`config.mk`:
```
export PLATFORM = ihp-sg13g2
export DESIGN_NAME = fp_result_wb_buffer
export DESIGN_NICKNAME = d
export VERILOG_FILES = /design/src/rtl/fp_result_wb_buffer.sv
export SDC_FILE = /design/constraint.sdc
export NUM_CORES = 1
export LEC_CHECK = 0
export ABC_AREA = 1
export BUFFER_PORTS_ARGS = -buffer_cell sg13g2_buf_1
export CAP_MARGIN = 30
export CORE_UTILIZATION = 46
export CTS_BUF_LIST = sg13g2_buf_4
export DETAILED_ROUTE_END_ITERATION = 12
export PLACE_DENSITY = 0.69
export SLEW_MARGIN = 40
export SYNTH_ARGS = -nofsm -noshare
export SYNTH_HDL_FRONTEND = slang
export SYNTH_SLANG_ARGS = --single-unit
```
`constraint.sdc`:
```
create_clock -name clk -period 1 [get_ports clk]
set_input_delay 0.2 -clock clk [delete_from_list [all_inputs] [get_ports clk]]
set_output_delay 0.2 -clock clk [all_outputs]
set_load 0.01 [all_outputs]
```
`src/rtl/fp_result_wb_buffer.sv`:
```
// Writeback FIFO behind the FP add/sub unit: holds results, stalls the unit via unit_en, answers RAW queries.
// Optional zero-latency pass-through when empty is enabled by defining FP_WB_BYPASS_EN.
module fp_result_wb_buffer #(
  parameter int DEPTH  = 4,
  parameter int DATA_W = 32
) (
  input  logic                       clk,
  input  logic                       rst,
  input  logic                       flush,
  input  logic                       in_valid,
  input  logic [DATA_W-1:0]          in_data,
  input  logic [4:0]                 in_rd,
  input  logic                       in_reg_write,
  input  logic                       in_fp_reg_write,
  output logic                       unit_en,
  output logic                       wb_valid,
  input  logic                       wb_ready,
  output logic [DATA_W-1:0]          wb_data,
  output logic [4:0]                 wb_rd,
  output logic                       wb_reg_write,
  output logic                       wb_fp_reg_write,
  output logic [$clog2(DEPTH):0]     count,
  input  logic [4:0]                 chk_rs1,
  input  logic [4:0]                 chk_rs2,
  input  logic [4:0]                 chk_rs3,
  input  logic [2:0]                 chk_is_fp,
  output logic [2:0]                 chk_hit
);
  localparam int PW = $clog2(DEPTH);
  localparam int CW = PW + 1;

  logic [DATA_W-1:0] data_q [DEPTH];
  logic [4:0]        rd_q   [DEPTH];
  logic              rw_q   [DEPTH];
  logic              fw_q   [DEPTH];
  logic [PW-1:0]     wr_ptr, rd_ptr;

  logic bypass, push, pop, push_store, pop_store;
  logic [4:0] rs [3];

  assign rs[0] = chk_rs1;
  assign rs[1] = chk_rs2;
  assign rs[2] = chk_rs3;

`ifdef FP_WB_BYPASS_EN
  assign bypass = (count == '0) & in_valid & ~flush;
`else
  assign bypass = 1'b0;
`endif

  always_comb begin
    wb_valid        = (count != '0);
    wb_data         = data_q[rd_ptr];
    wb_rd           = rd_q[rd_ptr];
    wb_reg_write    = rw_q[rd_ptr];
    wb_fp_reg_write = fw_q[rd_ptr];
    if (bypass) begin
      wb_valid        = 1'b1;
      wb_data         = in_data;
      wb_rd           = in_rd;
      wb_reg_write    = in_reg_write;
      wb_fp_reg_write = in_fp_reg_write;
    end
  end

  assign pop        = wb_valid & wb_ready;
  assign unit_en    = (count != CW'(DEPTH)) | pop;
  assign push       = in_valid & unit_en & ~flush;
  // A bypassed result handed straight to writeback never occupies an entry.
  assign push_store = push & ~(bypass & wb_ready);
  assign pop_store  = pop & (count != '0);

  always_ff @(posedge clk or negedge rst) begin
    if (!rst) begin
      wr_ptr <= '0;
      rd_ptr <= '0;
      count  <= '0;
      for (int i = 0; i < DEPTH; i++) begin
        data_q[i] <= '0;
        rd_q[i]   <= '0;
        rw_q[i]   <= 1'b0;
        fw_q[i]   <= 1'b0;
      end
    end else begin
      if (push_store) begin
        data_q[wr_ptr] <= in_data;
        rd_q[wr_ptr]   <= in_rd;
        rw_q[wr_ptr]   <= in_reg_write;
        fw_q[wr_ptr]   <= in_fp_reg_write;
      end
      if (flush) begin
        wr_ptr <= '0;
        rd_ptr <= '0;
        count  <= '0;
      end else begin
        if (push_store) wr_ptr <= wr_ptr + PW'(1);
        if (pop_store)  rd_ptr <= rd_ptr + PW'(1);
        case ({push_store, pop_store})
          2'b10:   count <= count + CW'(1);
          2'b01:   count <= count - CW'(1);
          default: count <= count;
        endcase
      end
    end
  end

  // Entry e is live when its distance from the head is below the occupancy.
  logic [PW-1:0] off;
  always_comb begin
    chk_hit = '0;
    off     = '0;
    for (int q = 0; q < 3; q++) begin
      for (int e = 0; e < DEPTH; e++) begin
        off = PW'(e) - rd_ptr;
        if (({1'b0, off} < count) && (rd_q[e] == rs[q])) begin
          if (chk_is_fp[q]) begin
            if (fw_q[e]) chk_hit[q] = 1'b1;
          end else if (rw_q[e] && (rd_q[e] != 5'd0)) begin
            chk_hit[q] = 1'b1;
          end
        end
      end
    end
  end
endmodule

```
==> summary.md, run 1 <==
| Metric | Value |
|---|---|
| Crit-path cells | buf_8, nor2_2, buf_8, buf_16, a22oi_1, o21ai_1, buf_2 |
| # Max-Cap Violations | 0 |
| Vias | slightly above 8000 |
| DRC | 0 |
| FF-to-FF setup slack | -0.29 ns |
| Syn nets | approximately 1100 |
| Max H-tree Level | 5 |
| Avg Inst Size Synth | around 15 µm² |
| Violated checks | max-fanout violations, negative setup slack |
| Multi-input logic area | 6430 µm² |
| Die H | ~220 µm |
| Wire length per cell | around 26 µm |
| Top FF cell, synth | dfrbpq_1 |
| Worst skew pair latency | 0.40 ns |
| WL final | between 30 and 40 mm |
| Setup ws final | -0.538 ns |
| Initial cell density of the core | 46.9% |
| Crit Path Class | flop to output port |
| Startpoint types | flop |
| Seq cells post-synth | about 160 |
| Die Footprint | ~48000 µm² |
| Number of global-route vias before repair | around 8300 |
| Post-DP HPWL | 26.5 mm |
| Largest net degree at the start of global routing | 17 |
| Routed Antenna Nets | 0 |
| Sequential Area | 8020 µm² |
| Hold_sp | in_data[25] |
| Row Count | 48 |
| Routability cong. | 0.518 |
| Root Buffer | buf_4 |
| GRT Overall Usage | a little under a tenth |
| Final net count | roughly 1400 |
| Clk_skew | between 0.01 and 0.015 ns |
| Share of cells above drive strength 1 | 24.2% |
| N_diodes | 0 |
| Fmax | 650 MHz |
| Post-Layout Cell Count | ~1400 |
| Ys Warns | 1 |
| Ports | around 110 |
| Cells after Synth | 1045 |
| Sequential share of the synthesized area | 50.9% |
| Max-fanout violation count | 1 |
| Hold Crit Class | primary input to flop |
| RR Endpoint | data_q[97] |
| Total gr overflow | 0 |
| Total negative slack | -56.07 ns |
| Synth top area cells | dfrbpq_1, o21ai_1, nand2_1 |
| Worst-path clk slew | 0.05 ns |
| Fillers | 1695 |
| Commonest cells post-synth | nand2_1, o21ai_1, dfrbpq_1, nor2_1, inv_1 |
| Max VDD drop | ~21 mV |
| Global-route wire length before repair | about 54 mm |
| R2R depth | 9 |
| Hold path cells | 3 |
| Outcome | finished with violations |
| CTS tree | built |
| Netlist cell types | 25 |
| Endpoints failing hold | 0 |
| Crit path arrival time | 1.34 ns |
| CP Max Fanout | 7 |
| Final worst path period share | 154% |
| Top-count cell post-synth | nand2_1 |
| Placed cell areas | around 18000 µm² |
| Vias/cell | roughly 6 |
| Initial antenna violation count | 0 |
| PD cells | about 1100 nW/µm² |
| Netlist Area Pre-Place | ~16000 µm² |
| Area share of the leading cell type in the synthesized netlist | 50.9% |
| Setup violations, final | roughly 210 |
| Clk sinks | 163 |
| Most frequent CP cell | buf_8 |
| Worst-Margin Slew | 0.237 ns |
| Die Span X | about 220 µm |
| RSZ-0062 raised after global routing | yes |
| Final Cell Area | ~21000 µm² |
| Detailed Route Iter0 Violations | 423 |
| CORE AREA | around 33000 µm² |
| Rel. slew slack | between 90% and 100% |
| Critical-path top delay cell | dfrbpq_2 |
| Router iterations before antenna repair | 4 |
| Tapcell count | 0 |
| Final max-slew violation count | 0 |
| Worst Setup End Kind | output port |
| IO buf count | ~110 |
| WP data required | approximately 0.80 ns |
| Fin crit period | 1.54 ns |
| CTS Buf Count | 49 |
| CP max stage delay | 0.24 ns |
| Worst R2R Start | count[1] |
| Clock Tree Buf Depth | 3 |
| Synth-to-Final Area Change | 36.6% |
| Hold EP | data_q[25] |
| Leak pwr | around 920 nW |
| Area leader, netlist | dfrbpq_1 |
| Placed insts | between 1000 and 1500 |
==> timing repair <==
item / CTS / global route
hold endpoints to repair: 1 / 20
hold buffers: 1 / 10
setup endpoints to repair: 205 / 208
pin swaps: 19 / 28
setup buffers: 9 / 13
resized for setup: 134 / 149
==> worst max-delay path by stage <==
stage               from     endpoint  slack [ns]  cells past startpoint
2_1_floorplan   count[0]  data_q[100]       -0.11                     10
3_3_place_gp   rd_ptr[0]   wb_data[1]       -0.21                      7
3_5_place_dp   rd_ptr[0]   wb_data[1]       -0.23                      7
4_1_cts        rd_ptr[0]   chk_hit[0]       -0.55                     10
5_1_grt        rd_ptr[1]   chk_hit[2]       -0.69                      9
6_report       rd_ptr[1]     wb_rd[2]       -0.54                      7
==> logic make-up (layout without fill, tap and decap cells) <==
logic type,Yosys count,count (layout),synth area share (%)
xor+xnor,37,37,3.43
compound gates,299,299,17.9
simple gates,384,384,18.5
flops,163,163,50.9
buf+inv,162,502,9.32
==> state kept, by name, summed over array words and instances, names as in the netlist <==
register	cells
data_q	128
rd_q	20
rw_q	4
fw_q	4
count	3
rd_ptr	2
wr_ptr	2
==> cells in the final DEF (no fill, tap or decap), types with 42 or more instances in the layout <==
cell type	count
buf_2	84
nand2_1	204
buf_1	153
buf_8	58
a22oi_1	48
buf_16	47
nand2_2	42
dfrbpq_1	146
inv_1	77
o21ai_1	242
nor2_1	86
buf_4	65
==> per-layer routing <==
layer	GRT usage (%)	vias up	share of wire [%]	wire length [µm]
Metal5	0	-	0.15	55
Metal1	-	4250	-	-
Metal3	15.8	301	44	15800
Metal2	22.7	3756	52	18700
Metal4	0.118	4	4.3	1570
==> metrics by stage <==
stage	hold slack (ns)	worst slack [ns]	total power, mW	utilization, %
floorplan	0.259	-0.106	16.4	-
global placement	0.276	-0.210	19.1	54.4
detailed placement	0.280	-0.229	19.2	54.4
CTS	0.00894	-0.552	23.3	58.8
global route	-0.000484	-0.686	25.3	64.0
finish	0.0288	-0.538	24.1	64.0
==> layout make-up <==
type	instances	share of cell area, %
clock buffer	49	3.32
clock inverter	4	0.102
inverter	80	2.11
multi-input combinational	720	30.0
sequential	163	37.4
timing repair buffer	369	27.0
==> worst max-delay path, delay by kind of cell, from the launching register on <==
kind | cells | cell delay (ns)
and+or+nand+nor | 1 | 0.09
buffers and inverters | 4 | 0.45
DFF | 1 | 0.24
AOI/OAI and AO/OA | 2 | 0.16
==> where the power goes <==
group	total, mW	internal [mW]	switching (mW)
sequential	13.1	12.0	1.13
clock	3.44	1.80	1.63
combinational	7.53	3.74	3.79
(Power assumes the default switching activity.)
==> inputs of run 2 (changes only) <==
--- a/config.mk
+++ b/config.mk
@@ -5,13 +5,12 @@
 export SDC_FILE = /design/constraint.sdc
 export NUM_CORES = 1
 export LEC_CHECK = 0
-export ABC_AREA = 1
 export BUFFER_PORTS_ARGS = -buffer_cell sg13g2_buf_1
 export CAP_MARGIN = 30
 export CORE_UTILIZATION = 46
 export CTS_BUF_LIST = sg13g2_buf_4
 export DETAILED_ROUTE_END_ITERATION = 12
-export PLACE_DENSITY = 0.69
+export PLACE_DENSITY = 0.7
 export SLEW_MARGIN = 40
 export SYNTH_ARGS = -nofsm -noshare
 export SYNTH_HDL_FRONTEND = slang
==> summary.md, run 2 <==
| Metric | Value |
|---|---|
| Outcome | finished with violations |
| Violated checks | max-fanout violations, negative setup slack |
| Synth top area cells | dfrbpq_1, mux2_1, mux4_1 |
| Biggest register | data_q |
| Largest net degree at the start of global routing | 17 |
| # Max-Cap Violations | 0 |
| Synth-to-Final Area Change | 31.4% |
| Initial cell density of the core | between 40% and 50% |
| Pre-CTS setup slack | -0.567 ns |
| Hold path cells | 2 |
| Clock Tree Buf Depth | 3 |
| WL final | between 30 and 40 mm |
| Wire length per cell | roughly 34 µm |
| Ys Warns | 1 |
| Share of cells above drive strength 1 | 25.2% |
| Final Util | 62.1% |
| Vias/cell | approximately 6.5 |
| Fillers | 1500 |
| CTS tree | built |
| Cells after Synth | between 600 and 700 |
| End point of the critical path | chk_hit[1] |
| Placed cell areas | around 17000 µm² |
| R2R depth | 8 |
| RSZ-0062 raised after global routing | yes |
| Routability cong. | about 0.55 |
| Startpoint types | flop |
| Metal2 Wirelength | ~17 mm |
| Area leader, netlist | dfrbpq_1 |
| Area share of the leading cell type in the synthesized netlist | between 50 and 60% |
| Sequential share of the synthesized area | 52.4% |
| Most frequent cells in the layout | mux2_1, buf_1, dfrbpq_1, buf_2, buf_4 |
| Clk_skew | 0.0105 ns |
| Routed Antenna Nets | 0 |
| Hold Crit Class | primary input to flop |
| Top FF cell, synth | dfrbpq_1 |
| Worst R2R Start | count[1] |
| Worst-path clk slew | 0.04 ns |
| Final net count | about 990 |
| DRC | 0 |
| Fin crit period | 1.57 ns |
| Final max-slew violation count | 0 |
| Placed insts | 825 |
| Rel. slew slack | 90.6% |
| IO buf count | ~110 |
| Crit Path Class | flop to output port |
| Biggest regs | data_q: 128 flops, rd_q: 20 flops |
| Total negative slack | -65.01 ns |
| Worst-Margin Slew | around 0.24 ns |
| Tapcell count | 0 |
| Final worst path period share | 157% |
| Setup crit start | count[2] |
| Metal4 routed wirelength | around 640 µm |
| Initial antenna violation count | 0 |
| Post-Layout Cell Count | 932 |
| Commonest cells post-synth | mux2_1, dfrbpq_1, mux4_1, xor2_1, buf_1 |
| Worst skew pair latency | 0.40 ns |
| Max H-tree Level | 5 |
| Fmax | 635 MHz |
| CTS Buf Count | 49 |
| Total Power | 20.0 mW |
| Leak pwr | 952 nW |
| Final Cell Area | between 20000 and 25000 µm² |
| Die Footprint | around 47000 µm² |
| Setup violations, final | 206 |
| CORE AREA | between 30000 and 40000 µm² |
| FF-to-FF setup slack | -0.35 ns |
| Max-fanout violation count | 1 |
| Crit path arrival time | roughly 1.4 ns |
| Global-route wire length before repair | approximately 50 mm |
| Ports | 109 |
| Post-DP HPWL | 23.4 mm |
| CP Max Fanout | 8 |
| Total gr overflow | 0 |
| Vias | between 6000 and 7000 |
| Clk sinks | around 160 |
| Worst Setup End Kind | output port |
| N_diodes | 0 |
| RR Endpoint | data_q[0] |
| Top-count cell post-synth | mux2_1 |
| Detailed Route Iter0 Violations | about 270 |
| Number of global-route vias before repair | roughly 6600 |
| GRT Overall Usage | under 10% |
| Root Buffer | buf_4 |
| Netlist Area Pre-Place | approximately 15000 µm² |
| Endpoints failing hold | 0 |
| Seq cells post-synth | approximately 160 |
| Hold Slack | ~0.033 ns |
| Router iterations before antenna repair | 4 |
| Most common cell after layout, fill and taps aside | mux2_1 |
| WP data required | 0.80 ns |
| Avg Inst Size Synth | around 25 µm² |
| Setup ws final | -0.574 ns |
| Max reg flops | roughly 130 |
| Max VDD drop | around 14 mV |
| Die Span X | ~220 µm |
| Wire length on Metal3 | approximately 14 mm |
| Syn nets | approximately 670 |
| Netlist cell types | 29 |
| Row Count | 47 |
| PD cells | 996 nW/µm² |
| Die H | ~220 µm |
| Hold_sp | in_data[18] |
## run 2: cell types whose count changed in the layout (fill, tap and decap cells not counted), sizes merged, moves of 48 or more
cell   before  now
buf       407  359
inv        84   11
mux2        0  164
nand2     246    3
nor2       97    9
o21ai     242   12
## run 2: power breakdown
part / internal [mW] / switching (mW)
sequential: 11.4 / 0.876
clock: 1.80 / 1.61
combinational: 2.70 / 1.61
## run 2: how the worst min path moves through the flow
| stage | to | slack [ns] |
|---|---|---|
| finish | data_q[82] | 0.03 |
| detailed placement | data_q[127] | 0.31 |
| global placement | data_q[80] | 0.31 |
| floorplan | count[1] | 0.30 |
| global route | data_q[95] | -0.006 |
| CTS | data_q[41] | 0.009 |
## run 2: cell type report
class	count	area (µm²)	share of cell area [%]
clock inverters	4	21.8	0.109
repair buffers	326	4590	22.9
clock buffers	49	711	3.55
multi-input cells	383	6640	33.1
inverters	7	39.9	0.199
flip-flops and latches	163	8020	40.1
## run 2: cells by family (layout without fill, tap and decap cells)
group                  count (synthesis)  count (layout)  share of synthesized area [%]
multiplexers                         203             203                           29.3
flip-flops                           163             163                           52.4
AND/OR/NAND/NOR                       87              87                           5.75
buffers and inverters                 66             386                           4.63
XOR/XNOR                              64              64                           6.10
AO/OA/AOI/OAI                         29              29                           1.86
## run 2: routing by layer
layer,vias up,part of all wire (%),track usage (%)
Metal5,-,0,0
Metal4,0,2.0,0.233
Metal3,122,43,13.6
Metal2,2926,55,23.0
Metal1,3043,-,-
## run 2: what timing repair did
item	CTS	global route
setup buffers	38	18
pin swaps	29	12
endpoints found under the hold margin	0	33
gates resized for setup	161	46
hold buffers	0	16
endpoints found under the setup margin	205	208
## run 2: critical path, stage by stage, from the launching register on
cell and delay [ns]:
dfrbpq_2 0.20, buf_8 0.09, nor4_1 0.19, a221oi_1 0.08, buf_2 0.11, nand3_1 0.07
nand4_1 0.13, buf_2 0.12
==> inputs of run 3 (changes only) <==
--- a/config.mk
+++ b/config.mk
@@ -10,7 +10,7 @@
 export CORE_UTILIZATION = 46
 export CTS_BUF_LIST = sg13g2_buf_4
 export DETAILED_ROUTE_END_ITERATION = 12
-export PLACE_DENSITY = 0.7
+export PLACE_DENSITY_LB_ADDON = 0.05
 export SLEW_MARGIN = 40
 export SYNTH_ARGS = -nofsm -noshare
 export SYNTH_HDL_FRONTEND = slang
==> summary.md, run 3 (synthesis results as in run 2) <==
| Metric | Value |
|---|---|
| Wire length per cell | 33.4 µm |
| Post-DP HPWL | 23.9 mm |
| Final Cell Area | roughly 20000 µm² |
| Seq pwr share | ~61% |
| Clock Tree Buf Depth | 3 |
| Metal4 routed wirelength | ~210 µm |
| Fillers | approximately 1500 |
| Max reg flops | between 100 and 150 |
| N_diodes | 0 |
| RSZ-0062 raised after global routing | yes |
| Biggest register | data_q |
| Most common cell after layout, fill and taps aside | buf_1 |
| Die Span X | about 220 µm |
| Number of global-route vias before repair | between 6000 and 7000 |
| Vias | 5961 |
| Final max-slew violation count | 0 |
| WL final | between 30 and 40 mm |
| Share of cells above drive strength 1 | a little over a quarter |
| Rel. slew slack | 90.1% |
| WP data required | 0.80 ns |
| Wire length on Metal3 | 14.7 mm |
| DRC | 0 |
| Synth-to-Final Area Change | 33.0% |
| Final worst path period share | 154% |
| Routed Antenna Nets | 0 |
| Root Buffer | buf_4 |
| Clk pwr share | between 10% and 20% |
| Row Count | 47 |
| Setup ws final | -0.544 ns |
| Setup violations, final | ~200 |
| Max-fanout violation count | 1 |
| Initial antenna violation count | 0 |
| Final Util | a little over three fifths |
| GRT Overall Usage | 9.00% |
| Total Power | approximately 20 mW |
| Initial cell density of the core | approximately 47% |
| Worst-path clk slew | 0.04 ns |
| Sequential Area | approximately 8000 µm² |
| Switch share | between 20% and 30% |
| Hold Crit Class | primary input to flop |
| Tapcell count | 0 |
| Placed cell areas | 17500 µm² |
| Hold Slack | about 0.038 ns |
| Pre-CTS setup slack | -0.419 ns |
| Global-route wire length before repair | roughly 49 mm |
| Clk_skew | between 0.009 and 0.01 ns |
| Multi-input logic area | roughly 6700 µm² |
| Crit path arrival time | between 1 and 1.5 ns |
| Clk sinks | between 150 and 200 |
| Worst-Margin Slew | ~0.25 ns |
| Vias/cell | 6.30 |
| Endpoints failing hold | 0 |
| IO buf count | approximately 110 |
| Placed insts | about 850 |
| Die H | between 200 and 250 µm |
| Largest net degree at the start of global routing | 17 |
| Final net count | around 1000 |
| Worst skew pair latency | slightly below 0.4 ns |
| Total gr overflow | 0 |
| Fin crit period | ~1.5 ns |
| Post-Layout Cell Count | 946 |
| Detailed Route Iter0 Violations | between 200 and 250 |
| CP Max Fanout | 5 |
| Crit Path Class | flop to output port |
| Metal2 Wirelength | 16.7 mm |
| Die Footprint | between 40000 and 50000 µm² |
| Max VDD drop | 15.1 mV |
| CORE AREA | approximately 32000 µm² |
| Startpoint types | flop |
| PD cells | 985 nW/µm² |
| Outcome | finished with violations |
| # Max-Cap Violations | 0 |
| CTS Buf Count | 49 |
| Router iterations before antenna repair | 4 |
| Routability cong. | 0.523 |
| CTS tree | built |
| Comb power frac | 22.0% |
| Switching pwr | between 4 and 5 mW |
| Pint | 15.9 mW |
| Fmax | about 650 MHz |
| Leak pwr | approximately 940 nW |
| Max H-tree Level | 5 |
| Violated checks | max-fanout violations, negative setup slack |
| Biggest regs | data_q: 128 flops, rd_q: 20 flops |
| Most frequent cells in the layout | buf_1, mux2_1, dfrbpq_1, buf_2, buf_4 |
| Worst Setup End Kind | output port |
| Ports | between 100 and 150 |
| Total negative slack | -67.59 ns |
[run 3: routing by layer]
layer | track usage (%) | share of wire, %
Metal2 | 21.7 | 53
Metal3 | 14.9 | 46
Metal4 | 0.0558 | 0.67
Metal5 | 0 | 0.038
[run 3: area by class of cell]
class / count / area share (%)
clock buffer: 49 / 3.51
clock inverter: 4 / 0.107
inverter: 7 / 0.197
multi-input combinational: 383 / 32.9
sequential: 163 / 39.6
timing repair buffer: 340 / 23.7
[run 3: final timing paths]
kind	from	end	slack [ns]	cells after the start
worst max-delay path	rd_q[7]	chk_hit[0]	-0.54	6
worst min-delay path	in_data[26]	data_q[58]	0.04	2
worst max register to register	count[2]	rd_q[2]	-0.35	9
worst min register to register	data_q[54]	data_q[54]	0.32	1
max in group asynchronous	rst	data_q[112]	0.40	5
min in group asynchronous	rst	data_q[122]	0.13	2
[run 3: power by group through the flow]
stage	logic, mW	registers [mW]	clock network (mW)
after floorplan	2.72	11.8	0
after global placement	3.76	12.2	0
after detailed placement	3.83	12.3	0
after CTS	4.35	12.2	3.44
after global routing	4.73	12.4	3.76
final	4.40	12.2	3.37
[run 3: critical path: stages, from the launching register on]
cell      delay [ns]
dfrbpq_2        0.22
nor4_2          0.16
nor2b_2         0.19
nand2b_1        0.08
nand3_1         0.05
nand4_1         0.14
buf_2           0.12
[run 3: timing repair]
action | 4_1_cts | 5_1_grt
endpoints found under the setup margin | 206 | 208
gates resized for setup | 175 | 38
endpoints found under the hold margin | 0 | 9
hold buffers | 0 | 5
pin swaps | 25 | 16
setup buffers | 33 | 13
